==> src/rtl/instr_loader.sv <==
// Instruction loader: encodes ISA fields into 8-bit words and streams them into
// instruction memory, holding the CPU in reset until the session completes.
module instr_loader #(
  parameter int DEPTH  = 32,
  parameter int ADDR_W = 5
) (
  input  logic              clk,
  input  logic              rst_n,
  input  logic              start,
  input  logic              finish,
  input  logic              in_valid,
  output logic              in_ready,
  input  logic [1:0]        op_class,
  input  logic [1:0]        rs,
  input  logic [1:0]        rt,
  input  logic [1:0]        rd,
  input  logic [1:0]        imm,
  input  logic [5:0]        target,
  output logic              imem_we,
  output logic [ADDR_W-1:0] imem_addr,
  output logic [7:0]        imem_wdata,
  output logic [ADDR_W:0]   count,
  output logic              load_done,
  output logic              cpu_hold
);

  typedef enum logic [1:0] {IDLE, LOAD, DRAIN, DONE} state_t;

  localparam logic [ADDR_W:0] FULL = (ADDR_W+1)'(DEPTH);
  localparam logic [ADDR_W:0] LAST = (ADDR_W+1)'(DEPTH - 1);

  state_t              state_q, state_d;
  logic                we_q, we_d;
  logic [ADDR_W-1:0]   addr_q, addr_d;
  logic [7:0]          wdata_q, wdata_d;
  logic [ADDR_W:0]     count_q, count_d;
  logic [7:0]          enc;
  logic                accept;

  always_comb begin
    enc = 8'h00;
    case (op_class)
      2'b00:   enc = {2'b00, rs, rt, rd};
      2'b01:   enc = {2'b01, rs, rt, imm};
      2'b10:   enc = {2'b10, rs, rt, imm};
      default: enc = {2'b11, target};
    endcase
  end

  assign accept = in_valid & in_ready;

  // State register plus the registered write port and session counter.
  always_ff @(posedge clk or negedge rst_n) begin
    if (!rst_n) begin
      state_q <= IDLE;
      we_q    <= 1'b0;
      addr_q  <= '0;
      wdata_q <= '0;
      count_q <= '0;
    end else begin
      state_q <= state_d;
      we_q    <= we_d;
      addr_q  <= addr_d;
      wdata_q <= wdata_d;
      count_q <= count_d;
    end
  end

  always_comb begin
    state_d = state_q;
    we_d    = 1'b0;
    addr_d  = addr_q;
    wdata_d = wdata_q;
    count_d = count_q;
    case (state_q)
      IDLE, DONE: begin
        if (start) begin
          state_d = LOAD;
          count_d = '0;
        end
      end
      LOAD: begin
        if (accept) begin
          we_d    = 1'b1;
          addr_d  = count_q[ADDR_W-1:0];
          wdata_d = enc;
          count_d = count_q + 1'b1;
        end
        // A same-cycle finish still lets the accepted word through.
        if (finish || (accept && count_q == LAST)) state_d = DRAIN;
      end
      default: state_d = DONE;
    endcase
  end

  always_comb begin
    in_ready  = (state_q == LOAD) && (count_q < FULL);
    load_done = (state_q == DONE);
    cpu_hold  = (state_q != DONE);
  end

  assign imem_we    = we_q;
  assign imem_addr  = addr_q;
  assign imem_wdata = wdata_q;
  assign count      = count_q;

endmodule

==> config.mk <==
export PLATFORM = asap7
export DESIGN_NAME = instr_loader
export DESIGN_NICKNAME = d
export VERILOG_FILES = /design/src/rtl/instr_loader.sv
export SDC_FILE = /design/constraint.sdc
export NUM_CORES = 1
export LEC_CHECK = 0
export BUFFER_PORTS_ARGS = -buffer_cell BUFx2_ASAP7_75t_R
export CAP_MARGIN = 10
export CORE_ASPECT_RATIO = 0.75
export CORE_MARGIN = 2
export CORE_UTILIZATION = 45
export CORNER = BC
export CTS_BUF_LIST = BUFx8_ASAP7_75t_R
export DETAILED_ROUTE_END_ITERATION = 8
export PLACE_DENSITY_LB_ADDON = 0.15
export SYNTH_ARGS = -nofsm -noshare
export SYNTH_HDL_FRONTEND = slang
export SYNTH_SLANG_ARGS = --single-unit
==> constraint.sdc <==
# times in ps, capacitances in fF
create_clock -name clk -period 160 [get_ports clk]
set_input_delay 32 -clock clk [delete_from_list [all_inputs] [get_ports clk]]
set_output_delay 32 -clock clk [all_outputs]
set_load 10 [all_outputs]
Word-level counts from Yosys, hierarchy flattened. Cells that the tools add are included.

Reductions and logical operators: 10. Mux-type cells: 9. Equality and inequality tests: 9. Order comparisons: 1. Add/sub/neg operators: 1. Bitwise gates (word level): 1.

Operators with widths (number): $pmux 8 s3 (1); $mux 6 (2); $pmux 6 s2 (1); $ne 2x2->1 const B (4); $add 6x1->6 const B (1); $eq 6x5->1 const B (1); $lt 6x6->1 const B (1); $eq 2x1->1 const B (2); $eq 2x2->1 const B (2); $logic_not 2->1 (2); $mux 2 (2); $pmux 2 s2 (1); $reduce_and 2->1 (2); $reduce_and 3->1 (1); $logic_and 1x1->1 (2); $mux 1 (2); $reduce_bool 2->1 (1); $reduce_or 2->1 (1); $and 1x1->1 (1); $logic_or 1x1->1 (1).

Bits in registers: 22. Word-level logic and storage cells: 36. Input port bits: 21. Output and inout bits: 23.

Depth between registers and ports, before layout. Gate-level depths: netlist (run 1).

Depth after elaboration: 7. Depth in mapped cells: 6. Mapped depth without buffers: 5.

Worst setup path before layout (run 1). Ideal clock, no wire load.

Path kind: register to output. Start: register state_q[1]. End: output cpu_hold. Required time: 128.0 ps. Arrival: 146.3 ps. Setup slack: -18.3 ps. Stages on the path, launching flop included: 3. Buffers on the path: 0. Path through: DFFASRHQNx1 -> NOR2x1 -> INVx1.

Longest elaborated chain between the ends: 1.

Ends and longest elaborated chain: start: declaration (line 32) `state_t state_q, state_d;`; start signal: assignment (line 61) `state_q <= state_d;`; $ne 2x2->1 (line 99) `cpu_hold = (state_q != DONE);`; end: declaration (line 24) `output logic cpu_hold`.

No other way between the ends.

Final worst setup path (run 1). Ends and elaborated chain as after synthesis.

==> reports/results.ini, run 1 <==
[detailed_routing]
drc=0
m3_length_microns=202
wl_microns=409
wl_per_cell_microns=1.64
m4_length_microns=36
antenna_left=0
first_iter_violations=37
wl_m2_microns=131
via_per_inst=5.61
dr_total_vias=1402
firstDrtPassIters=4

[timing]
setup_viol=3
fin_worst_skew_ps=1.64
timing.fmax_ghz=5.85
fin_crit_ps=171
finalHoldViolations=0
tightest_slew_ps=71.0
rsz0062_at_grt=true
timing.hold.ws_ps=5.52
setup_tns_ps=-23.2
timing.final.crit_share_pct=107
slew_violations=0
finalWorstSetupSlack_ps=-10.8
max_slew_margin_pct=77.8

[pwr]
p_leak_uw=0.0134
peakVddDrop_v=0.0168
p_per_area_nw_per_um2=61100

[cells_and_area]
finalNonFillerCells=250
layout.cells.most_common=BUFx2
fin_util_pct=68.9
mostFrequentLayoutCells=BUFx2 (37), INVx1 (26), DFFASRHQNx1 (22), TIEHIx1 (22), BUFx3 (18)
syn2layout_area_growth_pct=46.0
layout.nets=234
num_antenna_cells=0
layout-drive-gt1-share_pct=47.6

[clocking]
clk_latency_ps=35
cts-root-buf=BUFx8
clk_path_buf_depth=2
htreeDepth=1
cts_tree=done
numCtsBuffers=3
path_clk_slew_ps=13
cts_sinks=22

[setup_path]
crit_fanout=4
critPathCaptureType=output pin
worst-setup-path-type=flip-flop to output pin
critPathArrivalTime_ps=139
r2r_end=state_q[1]$_DFFE_PN0P_
r2r_cells=4
startpoint_type=flip-flop
worst-r2r-setup-slack_ps=3
rr_startpoint=count[0]$_DFFE_PN0P_
worst_ep_required_time_ps=128

[synthesis]
synth.distinct_cells=23
synth_area_sq_um=17.0
synthFlopType=DFFASRHQNx1
syn_inst=129
synth_area_leader_cell=DFFASRHQNx1
yosysSeqAreaShare_pct=49.1
yosys_register_bits=22
avgSynthCellArea_sq_um=0.132
synthArstFlopShare_pct=100
ys_warn_count=1
synth_top_area_share_pct=49.1
synth.area.top_cells=DFFASRHQNx1 (49%), INVx1 (8.0%), OA21x2 (6.0%), AO21x1 (5.7%), NAND2x1 (5.7%)

[placement]
post-place-cells=236
port_buffers=43
place_congestion=0.512
dp_hpwl_microns=327
post-place-ws_ps=-0.107

[die]
die_area_sq_um=103
die_h_microns=9.32
die_w_microns=11.1
core-area_sq_um=36.0
io_pins=44
start_util_pct=47.2
rows=19

[global_routing]
gr-total-overflow=0
grt_max_degree=23
grt_pass1_vias=1356
track_usage_pct=4.62
grt_pass1_wl_microns=622

[outcome]
violations=negative setup slack
outcome=complete, but fails checks

[flow_run]
maxCapViolCount=0

[min_path]
hold_path.class=primary input to asynchronous set/reset pin

## worst max-delay path by stage
stage / slack [ps] / cells after the start / from / end
finish: -11 / 4 / state_q[1]$_DFFE_PN0P_ / cpu_hold
global route: -15 / 4 / state_q[1]$_DFFE_PN0P_ / cpu_hold
CTS: -12 / 3 / state_q[0]$_DFFE_PN0P_ / load_done
detailed placement: -0.1 / 6 / count[5]$_DFFE_PN0P_ / count[0]$_DFFE_PN0P_
global placement: 2 / 6 / count[5]$_DFFE_PN0P_ / count[0]$_DFFE_PN0P_
floorplan: -6 / 6 / state_q[1]$_DFFE_PN0P_ / count[1]$_DFFE_PN0P_
## synthesized netlist by cell type, types with 3 or more instances
cell	instances
OA21x2	10
NAND2x1	11
OR3x1	3
OA211x2	4
AO21x1	11
DFFASRHQNx1	22
AND2x2	6
AND3x1	6
INVx1	31
OAI21x1	4
OR2x2	4
NOR2x1	3
BUFx2	4
## cell type report
class	count	area, sq um
Multi-Input combinational cell	69	6.84
Clock inverter	1	0.0729
Sequential cell	22	8.34
Clock buffer	3	0.525
Timing Repair Buffer	64	5.53
Fill cell	201	11.2
Tap cell	38	1.11
Tie cell	22	0.962
Inverter	31	1.43
## state kept, by name, indices dropped and copies added (netlist names)
name,cells
imem_wdata,8
state_q,2
count,6
imem_we,1
imem_addr,5
## layer usage
| metal | track usage, % | part of all wire (%) |
|---|---|---|
| M7 | 0 | 0 |
| M6 | 0 | 0 |
| M5 | 2.57 | 9.3 |
| M4 | 2.63 | 8.8 |
| M3 | 9.24 | 49 |
| M2 | 8.27 | 32 |
## per-stage QoR
step	power (uW)	cell area (sq um)
after detailed placement	1260	22.7
final	1520	24.8
after global routing	1560	24.8
after global placement	1250	22.7
after floorplan	1050	18.0
after CTS	1470	23.9
## power breakdown
part	total, uW	internal [uW]	switching [uW]
clock	158	88.4	69.7
sequential	369	326	42.2
combinational	988	380	608
total	1520	795	720
## timing repair
item,CTS,global route
resized for setup,18,8
gates cloned,0,1
pin swaps,1,8
setup buffers,2,7
hold buffers,0,0
endpoints found under the setup margin,9,16
## critical path, cell delays in order (launching register included)
cell	delay, ps
DFFASRHQNx1	45
BUFx3	20
NOR2x2	14
INVx2	7
BUFx6f	16
## kinds of logic (layout without fill, tap and decap cells)
logic type	Yosys count	count (layout)	share of synthesized area [%]
AO/OA/AOI/OAI	32	32	19.7
buffers and inverters	37	99	11.1
other	1	22	0.258
AND/OR/NAND/NOR	36	36	19.0
XOR/XNOR	1	1	0.944
flip-flops	22	22	49.1
(Power assumes the default switching activity.)
==> run 2, diff against run 1 <==
--- a/config.mk
+++ b/config.mk
@@ -7,7 +7,6 @@
 export LEC_CHECK = 0
 export BUFFER_PORTS_ARGS = -buffer_cell BUFx2_ASAP7_75t_R
 export CAP_MARGIN = 10
-export CORE_ASPECT_RATIO = 0.75
 export CORE_MARGIN = 2
 export CORE_UTILIZATION = 45
 export CORNER = BC
==> run 2 against run 1 <==
  * The flow still finishes with violations (negative setup slack)
  * Register-to-register slack worse by 3 ps
  * Worst setup slack gained 1.7 ps
  * Sequential share of layout area about the same
  * Final cell count is 1.6% higher
  * Via count down 2.0%
  * Critical path type unchanged
  * Largest power group unchanged
  * Highest routed layer unchanged
==> reports/results.ini, run 2 (same netlist as run 1, synthesis figures left out) <==
[detailed_routing]
wl_m2_microns=128  ; was 131 microns
wl_microns=386  ; was 409 microns
firstDrtPassIters=3  ; was 4
m3_length_microns=193  ; was 202 microns
dr_total_vias=1374  ; was 1,402
drc=0  ; unchanged
first_iter_violations=16  ; was 37
via_per_inst=5.41  ; was 5.61
wl_per_cell_microns=1.52  ; was 1.64 microns
antenna_left=0  ; unchanged
m4_length_microns=38  ; was 36 microns

[timing]
finalHoldViolations=0  ; unchanged
max_slew_margin_pct=75.8  ; was 77.8%
timing.fmax_ghz=5.91  ; was 5.85 GHz
finalWorstSetupSlack_ps=-9.15  ; was -10.8 ps
slew_violations=0  ; unchanged
timing.final.crit_share_pct=106  ; was 107%
tightest_slew_ps=77.4  ; was 71.0 ps
rsz0062_at_grt=true  ; unchanged
setup_viol=3  ; unchanged
fin_worst_skew_ps=1.63  ; was 1.64 ps
fin_crit_ps=169  ; was 171 ps
setup_tns_ps=-18.4  ; was -23.2 ps

[placement]
dp_hpwl_microns=315  ; was 327 microns
port_buffers=43  ; unchanged
place_congestion=0.500  ; was 0.512
place_area_sq_um=22.9  ; was 22.7 sq um
post-place-ws_ps=0.414  ; was -0.107 ps

[clocking]
cts_tree=done  ; unchanged
numCtsBuffers=3  ; unchanged
htreeDepth=1  ; unchanged
clk_latency_ps=34  ; was 35 ps
cts_hold_buf=0  ; unchanged
cts_sinks=22  ; unchanged
cts-root-buf=BUFx8  ; unchanged
clk_path_buf_depth=2  ; unchanged
path_clk_slew_ps=12  ; was 13 ps

[cells_and_area]
layout.cells.most_common=BUFx2  ; unchanged
mostFrequentLayoutCells=BUFx2 (36), INVx1 (27), DFFASRHQNx1 (22), TIEHIx1 (22), BUFx3 (19)  ; was BUFx2 (37), INVx1 (26), DFFASRHQNx1 (22), TIEHIx1 (22), BUFx3 (18)
layout-drive-gt1-share_pct=47.1  ; was 47.6%
fillerInstances=199  ; was 201
post-route-cell-area_sq_um=24.8  ; about the same
num_antenna_cells=0  ; unchanged
largest_reg_flops=8  ; unchanged
layout.nets=232  ; was 234
syn2layout_area_growth_pct=46.1  ; was 46.0%

[flow_run]
maxCapViolCount=0  ; unchanged

[global_routing]
grt_pass1_wl_microns=609  ; was 622 microns
grt_pass1_vias=1340  ; was 1,356
grt_max_degree=23  ; unchanged
track_usage_pct=4.66  ; was 4.62%
gr-total-overflow=0  ; unchanged

[setup_path]
critPathArrivalTime_ps=137  ; was 139 ps
cp_slowest_cell=DFFASRHQNx1  ; unchanged
worst-setup-path-type=flip-flop to output pin  ; unchanged
critPathCaptureType=output pin  ; unchanged
slowest_delay_ps=47  ; was 45 ps
r2r_end=count[4]$_DFFE_PN0P_  ; was state_q[1]$_DFFE_PN0P_
worst-r2r-setup-slack_ps=0.07  ; was 3 ps
startpoint_type=flip-flop  ; unchanged
cp_cell_sequence=BUFx3 -> NOR2x2 -> INVx2 -> BUFx6f  ; unchanged
rr_startpoint=state_q[0]$_DFFE_PN0P_  ; was count[0]$_DFFE_PN0P_
r2r_cells=6  ; was 4
worst_ep_required_time_ps=128  ; about the same
crit_fanout=4  ; unchanged

[pwr]
p_leak_uw=0.0132  ; was 0.0134 uW
peakVddDrop_v=0.0185  ; was 0.0168 V
p_per_area_nw_per_um2=61400  ; was 61,100 nW/um^2
finalPower_uw=1520  ; about the same

[die]
die_area_sq_um=103  ; about the same
rows=22  ; was 19
core-area_sq_um=35.9  ; was 36.0 sq um
die_w_microns=10.1  ; was 11.1 microns
start_util_pct=47.3  ; was 47.2%
die_h_microns=10.1  ; was 9.32 microns
io_pins=44  ; unchanged

[outcome]
violations=negative setup slack  ; unchanged
outcome=complete, but fails checks  ; unchanged

[min_path]
hold_path.class=primary input to asynchronous set/reset pin  ; unchanged

[run 2: worst max-delay path: cells and delay by family, from the launching register on]
family / cells / cell delay, ps
flip-flops: 1 / 47
buffers and inverters: 3 / 42
AND/OR/NAND/NOR: 1 / 11
[run 2: worst max path at each step]
stage	start	to	slack (ps)	depth (start not counted)
global route	state_q[0]$_DFFE_PN0P_	cpu_hold	-13	4
finish	state_q[0]$_DFFE_PN0P_	cpu_hold	-9	4
CTS	state_q[0]$_DFFE_PN0P_	cpu_hold	-8	4
floorplan	state_q[1]$_DFFE_PN0P_	count[1]$_DFFE_PN0P_	-6	6
detailed placement	count[5]$_DFFE_PN0P_	imem_wdata[3]$_DFFE_PN0P_	0.4	5
global placement	count[5]$_DFFE_PN0P_	imem_wdata[5]$_DFFE_PN0P_	2	5
[run 2: area by class of cell]
| type | instances | area, sq um | share of cell area, % |
|---|---|---|---|
| flip-flops and latches | 22 | 8.34 | 33.6 |
| inverters | 31 | 1.41 | 5.70 |
| well taps | 44 | 1.28 | 5.17 |
| tie cells | 22 | 0.962 | 3.88 |
| multi-input cells | 69 | 6.84 | 27.6 |
| clock buffers | 4 | 0.700 | 2.82 |
| repair buffers | 62 | 5.28 | 21.3 |
[run 2: timing repair]
action / CTS / global route
resized for setup: 16 / 6
pin swaps: 1 / 3
setup buffers: 3 / 4
endpoints found under the setup margin: 14 / 9
[run 2: through the flow]
| stage | instances | hold WS [ps] | util [%] |
|---|---|---|---|
| floorplan | 150 | 15.1 | - |
| global route | 254 | 5.97 | 69.1 |
| global placement | 243 | 38.1 | 63.8 |
| CTS | 250 | 6.83 | 67.5 |
| finish | 254 | 4.22 | 69.1 |
| detailed placement | 243 | 38.3 | 63.8 |
[run 2: power by group]
| group | total [uW] | leakage (uW) | switching, uW | internal (uW) |
|---|---|---|---|---|
| logic | 977 | 0.0101 | 604 | 373 |
| registers | 369 | 0.00251 | 42.5 | 327 |
| clock network | 179 | 0.000609 | 65.7 | 113 |
| total | 1520 | 0.0132 | 712 | 812 |
[run 2: layer usage]
metal | GRT usage, % | vias up | part of all wire (%)
M5 | 2.36 | 0 | 6.7
M6 | 0 | 0 | 0
M4 | 2.58 | 32 | 9.8
M1 | - | 542 | -
M2 | 8.46 | 722 | 33
M7 | 0 | - | 0
M3 | 9.43 | 78 | 50
==> run 3, diff against run 2 <==
--- a/config.mk
+++ b/config.mk
@@ -7,8 +7,9 @@
 export LEC_CHECK = 0
 export BUFFER_PORTS_ARGS = -buffer_cell BUFx2_ASAP7_75t_R
 export CAP_MARGIN = 10
+export CORE_ASPECT_RATIO = 2
 export CORE_MARGIN = 2
-export CORE_UTILIZATION = 45
+export CORE_UTILIZATION = 48
 export CORNER = BC
 export CTS_BUF_LIST = BUFx8_ASAP7_75t_R
 export DETAILED_ROUTE_END_ITERATION = 8
==> run 3 against run 2 <==
  * The flow still finishes with violations (negative setup slack)
  * Largest power group unchanged
  * Clock skew grew 0.12 ps
  * Sequential cell count is the same
  * Worst setup slack gained 3.5 ps
  * Count of clock-buffer cells in the layout unchanged
  * Critical path depth unchanged
  * Via count up 1.7%
  * Fmax up 2.1%
  * Total power grew 0.23%
  * Sequential share of layout area is 1.3 points lower
  * Sequential power is essentially flat
  * Design area increased by 4.0%
==> reports/results.ini, run 3 (same netlist as run 1, synthesis figures left out) <==
[outcome]
outcome=complete, but fails checks  ; unchanged
violations=negative setup slack  ; unchanged

[cells_and_area]
layout-drive-gt1-share_pct=47.7  ; was 47.1%
mostFrequentLayoutCells=BUFx2 (36), INVx1 (27), DFFASRHQNx1 (22), TIEHIx1 (22), BUFx3 (18)  ; was BUFx2 (36), INVx1 (27), DFFASRHQNx1 (22), TIEHIx1 (22), BUFx3 (19)
syn2layout_area_growth_pct=51.9  ; was 46.1%
multi_input_area_sq_um=6.78  ; was 6.84 sq um
layout.cells.most_common=BUFx2  ; unchanged
seqCellArea_sq_um=8.34  ; unchanged
fillerInstances=186  ; was 199
fin_util_pct=77.6  ; was 69.1%
layout.nets=236  ; was 232
num_antenna_cells=0  ; unchanged
largest_reg_flops=8  ; unchanged

[clocking]
clk_path_buf_depth=2  ; unchanged
cts_hold_buf=0  ; unchanged
numCtsBuffers=3  ; unchanged
clk_latency_ps=34  ; about the same
htreeDepth=1  ; unchanged
path_clk_slew_ps=12  ; about the same
cts-root-buf=BUFx8  ; unchanged
cts_tree=done  ; unchanged
cts_sinks=22  ; unchanged

[global_routing]
grt_max_degree=23  ; unchanged
grt_pass1_vias=1344  ; was 1,340
track_usage_pct=4.85  ; was 4.66%
gr-total-overflow=0  ; unchanged
grt_pass1_wl_microns=638  ; was 609 microns

[placement]
place_congestion=0.540  ; was 0.500
dp_hpwl_microns=337  ; was 315 microns
port_buffers=43  ; unchanged

[timing]
slew_violations=0  ; unchanged
setup_viol=4  ; was 3
rsz0062_at_grt=true  ; unchanged
fin_worst_skew_ps=1.75  ; was 1.63 ps
max_slew_margin_pct=76.2  ; was 75.8%
timing.hold.ws_ps=6.43  ; was 4.22 ps
finalHoldViolations=0  ; unchanged
tightest_slew_ps=76.1  ; was 77.4 ps
timing.fmax_ghz=6.04  ; was 5.91 GHz
setup_tns_ps=-13.0  ; was -18.4 ps
finalWorstSetupSlack_ps=-5.66  ; was -9.15 ps
timing.final.crit_share_pct=104  ; was 106%
fin_crit_ps=166  ; was 169 ps

[detailed_routing]
wl_per_cell_microns=1.52  ; about the same
m3_length_microns=215  ; was 193 microns
wl_microns=417  ; was 386 microns
drc=0  ; unchanged
first_iter_violations=67  ; was 16
dr_total_vias=1397  ; was 1,374
firstDrtPassIters=2  ; was 3
antenna_left=0  ; unchanged
wl_m2_microns=131  ; was 128 microns
via_per_inst=5.10  ; was 5.41
m4_length_microns=53  ; was 38 microns

[setup_path]
critPathCaptureType=output pin  ; unchanged
critPathArrivalTime_ps=134  ; was 137 ps
crit_fanout=3  ; was 4
worst_ep_required_time_ps=128  ; about the same
startpoint_type=flip-flop  ; unchanged
worst-setup-path-type=flip-flop to output pin  ; unchanged
worst-r2r-setup-slack_ps=-0.7  ; was 0.07 ps

[min_path]
hold_path.class=primary input to asynchronous set/reset pin  ; unchanged

[die]
core-area_sq_um=33.2  ; was 35.9 sq um
die_w_microns=8.21  ; was 10.1 microns
start_util_pct=51.1  ; was 47.3%
die_area_sq_um=102  ; was 103 sq um
die_h_microns=12.4  ; was 10.1 microns
rows=30  ; was 22
io_pins=44  ; unchanged

[flow_run]
maxCapViolCount=0  ; unchanged

[pwr]
finalPower_uw=1530  ; was 1520 uW
p_leak_uw=0.0142  ; was 0.0132 uW
peakVddDrop_v=0.0160  ; was 0.0185 V
p_per_area_nw_per_um2=59200  ; was 61,400 nW/um^2

==> run 3: cell types whose count changed in the layout (fill, tap and decap cells not counted), sizes merged <==
cell	before	now
BUF	66	70
==> run 3: path summary, 6_finish.rpt <==
check	startpoint	endpoint	depth (start not counted)
min reg2reg	imem_wdata[1]$_DFFE_PN0P_	imem_wdata[1]$_DFFE_PN0P_	1
max reg2reg	state_q[0]$_DFFE_PN0P_	count[1]$_DFFE_PN0P_	6
max in group asynchronous	rst_n	imem_wdata[3]$_DFFE_PN0P_	1
min	rst_n	imem_addr[0]$_DFFE_PN0P_	1
min in group clk	start	state_q[1]$_DFFE_PN0P_	2
max	state_q[0]$_DFFE_PN0P_	cpu_hold	4
==> run 3: stage by stage <==
step / instances / setup slack, ps / instance area [sq um]
floorplan: 150 / -5.89 / 18.0
global placement: 257 / -0.661 / 23.3
detailed placement: 257 / -0.960 / 23.3
CTS: 268 / -6.06 / 24.9
global route: 274 / -10.0 / 25.8
finish: 274 / -5.66 / 25.8
==> run 3: per-layer routing <==
metal  vias to the layer above  track usage (%)  share of wire [%]
M7                           -                0                  0
M6                           0                0                  0
M5                           0             1.64                3.8
M4                          22             3.53                 13
M3                          85             10.7                 52
M2                         740             7.74                 31
M1                         550                -                  -
==> run 3: layout make-up <==
cell class              count  area share [%]
clock buffers               4            2.71
inverters                  31            5.48
multi-input cells          69            26.3
flip-flops and latches     22            32.3
well taps                  60            6.78
tie cells                  22            3.73
repair buffers             66            22.7
==> run 3: power breakdown <==
group | internal [uW] | leakage (uW) | total (uW) | switching (uW)
registers | 326 | 0.00251 | 371 | 44.1
logic | 375 | 0.0110 | 979 | 604
clock network | 113 | 0.000609 | 179 | 65.6
total | 814 | 0.0142 | 1530 | 714
==> run 3: repair_timing <==
item,in CTS,in global routing
pin swaps,2,5
endpoints found under the setup margin,9,15
gates resized for setup,17,9
cloned,1,0
setup buffers,6,6
==> run 3: critical path, cell delays in order (launching register included) <==
cell and delay [ps]:
DFFASRHQNx1 47, BUFx3 20, NOR2x2 10, INVx2 6, BUFx6f 16
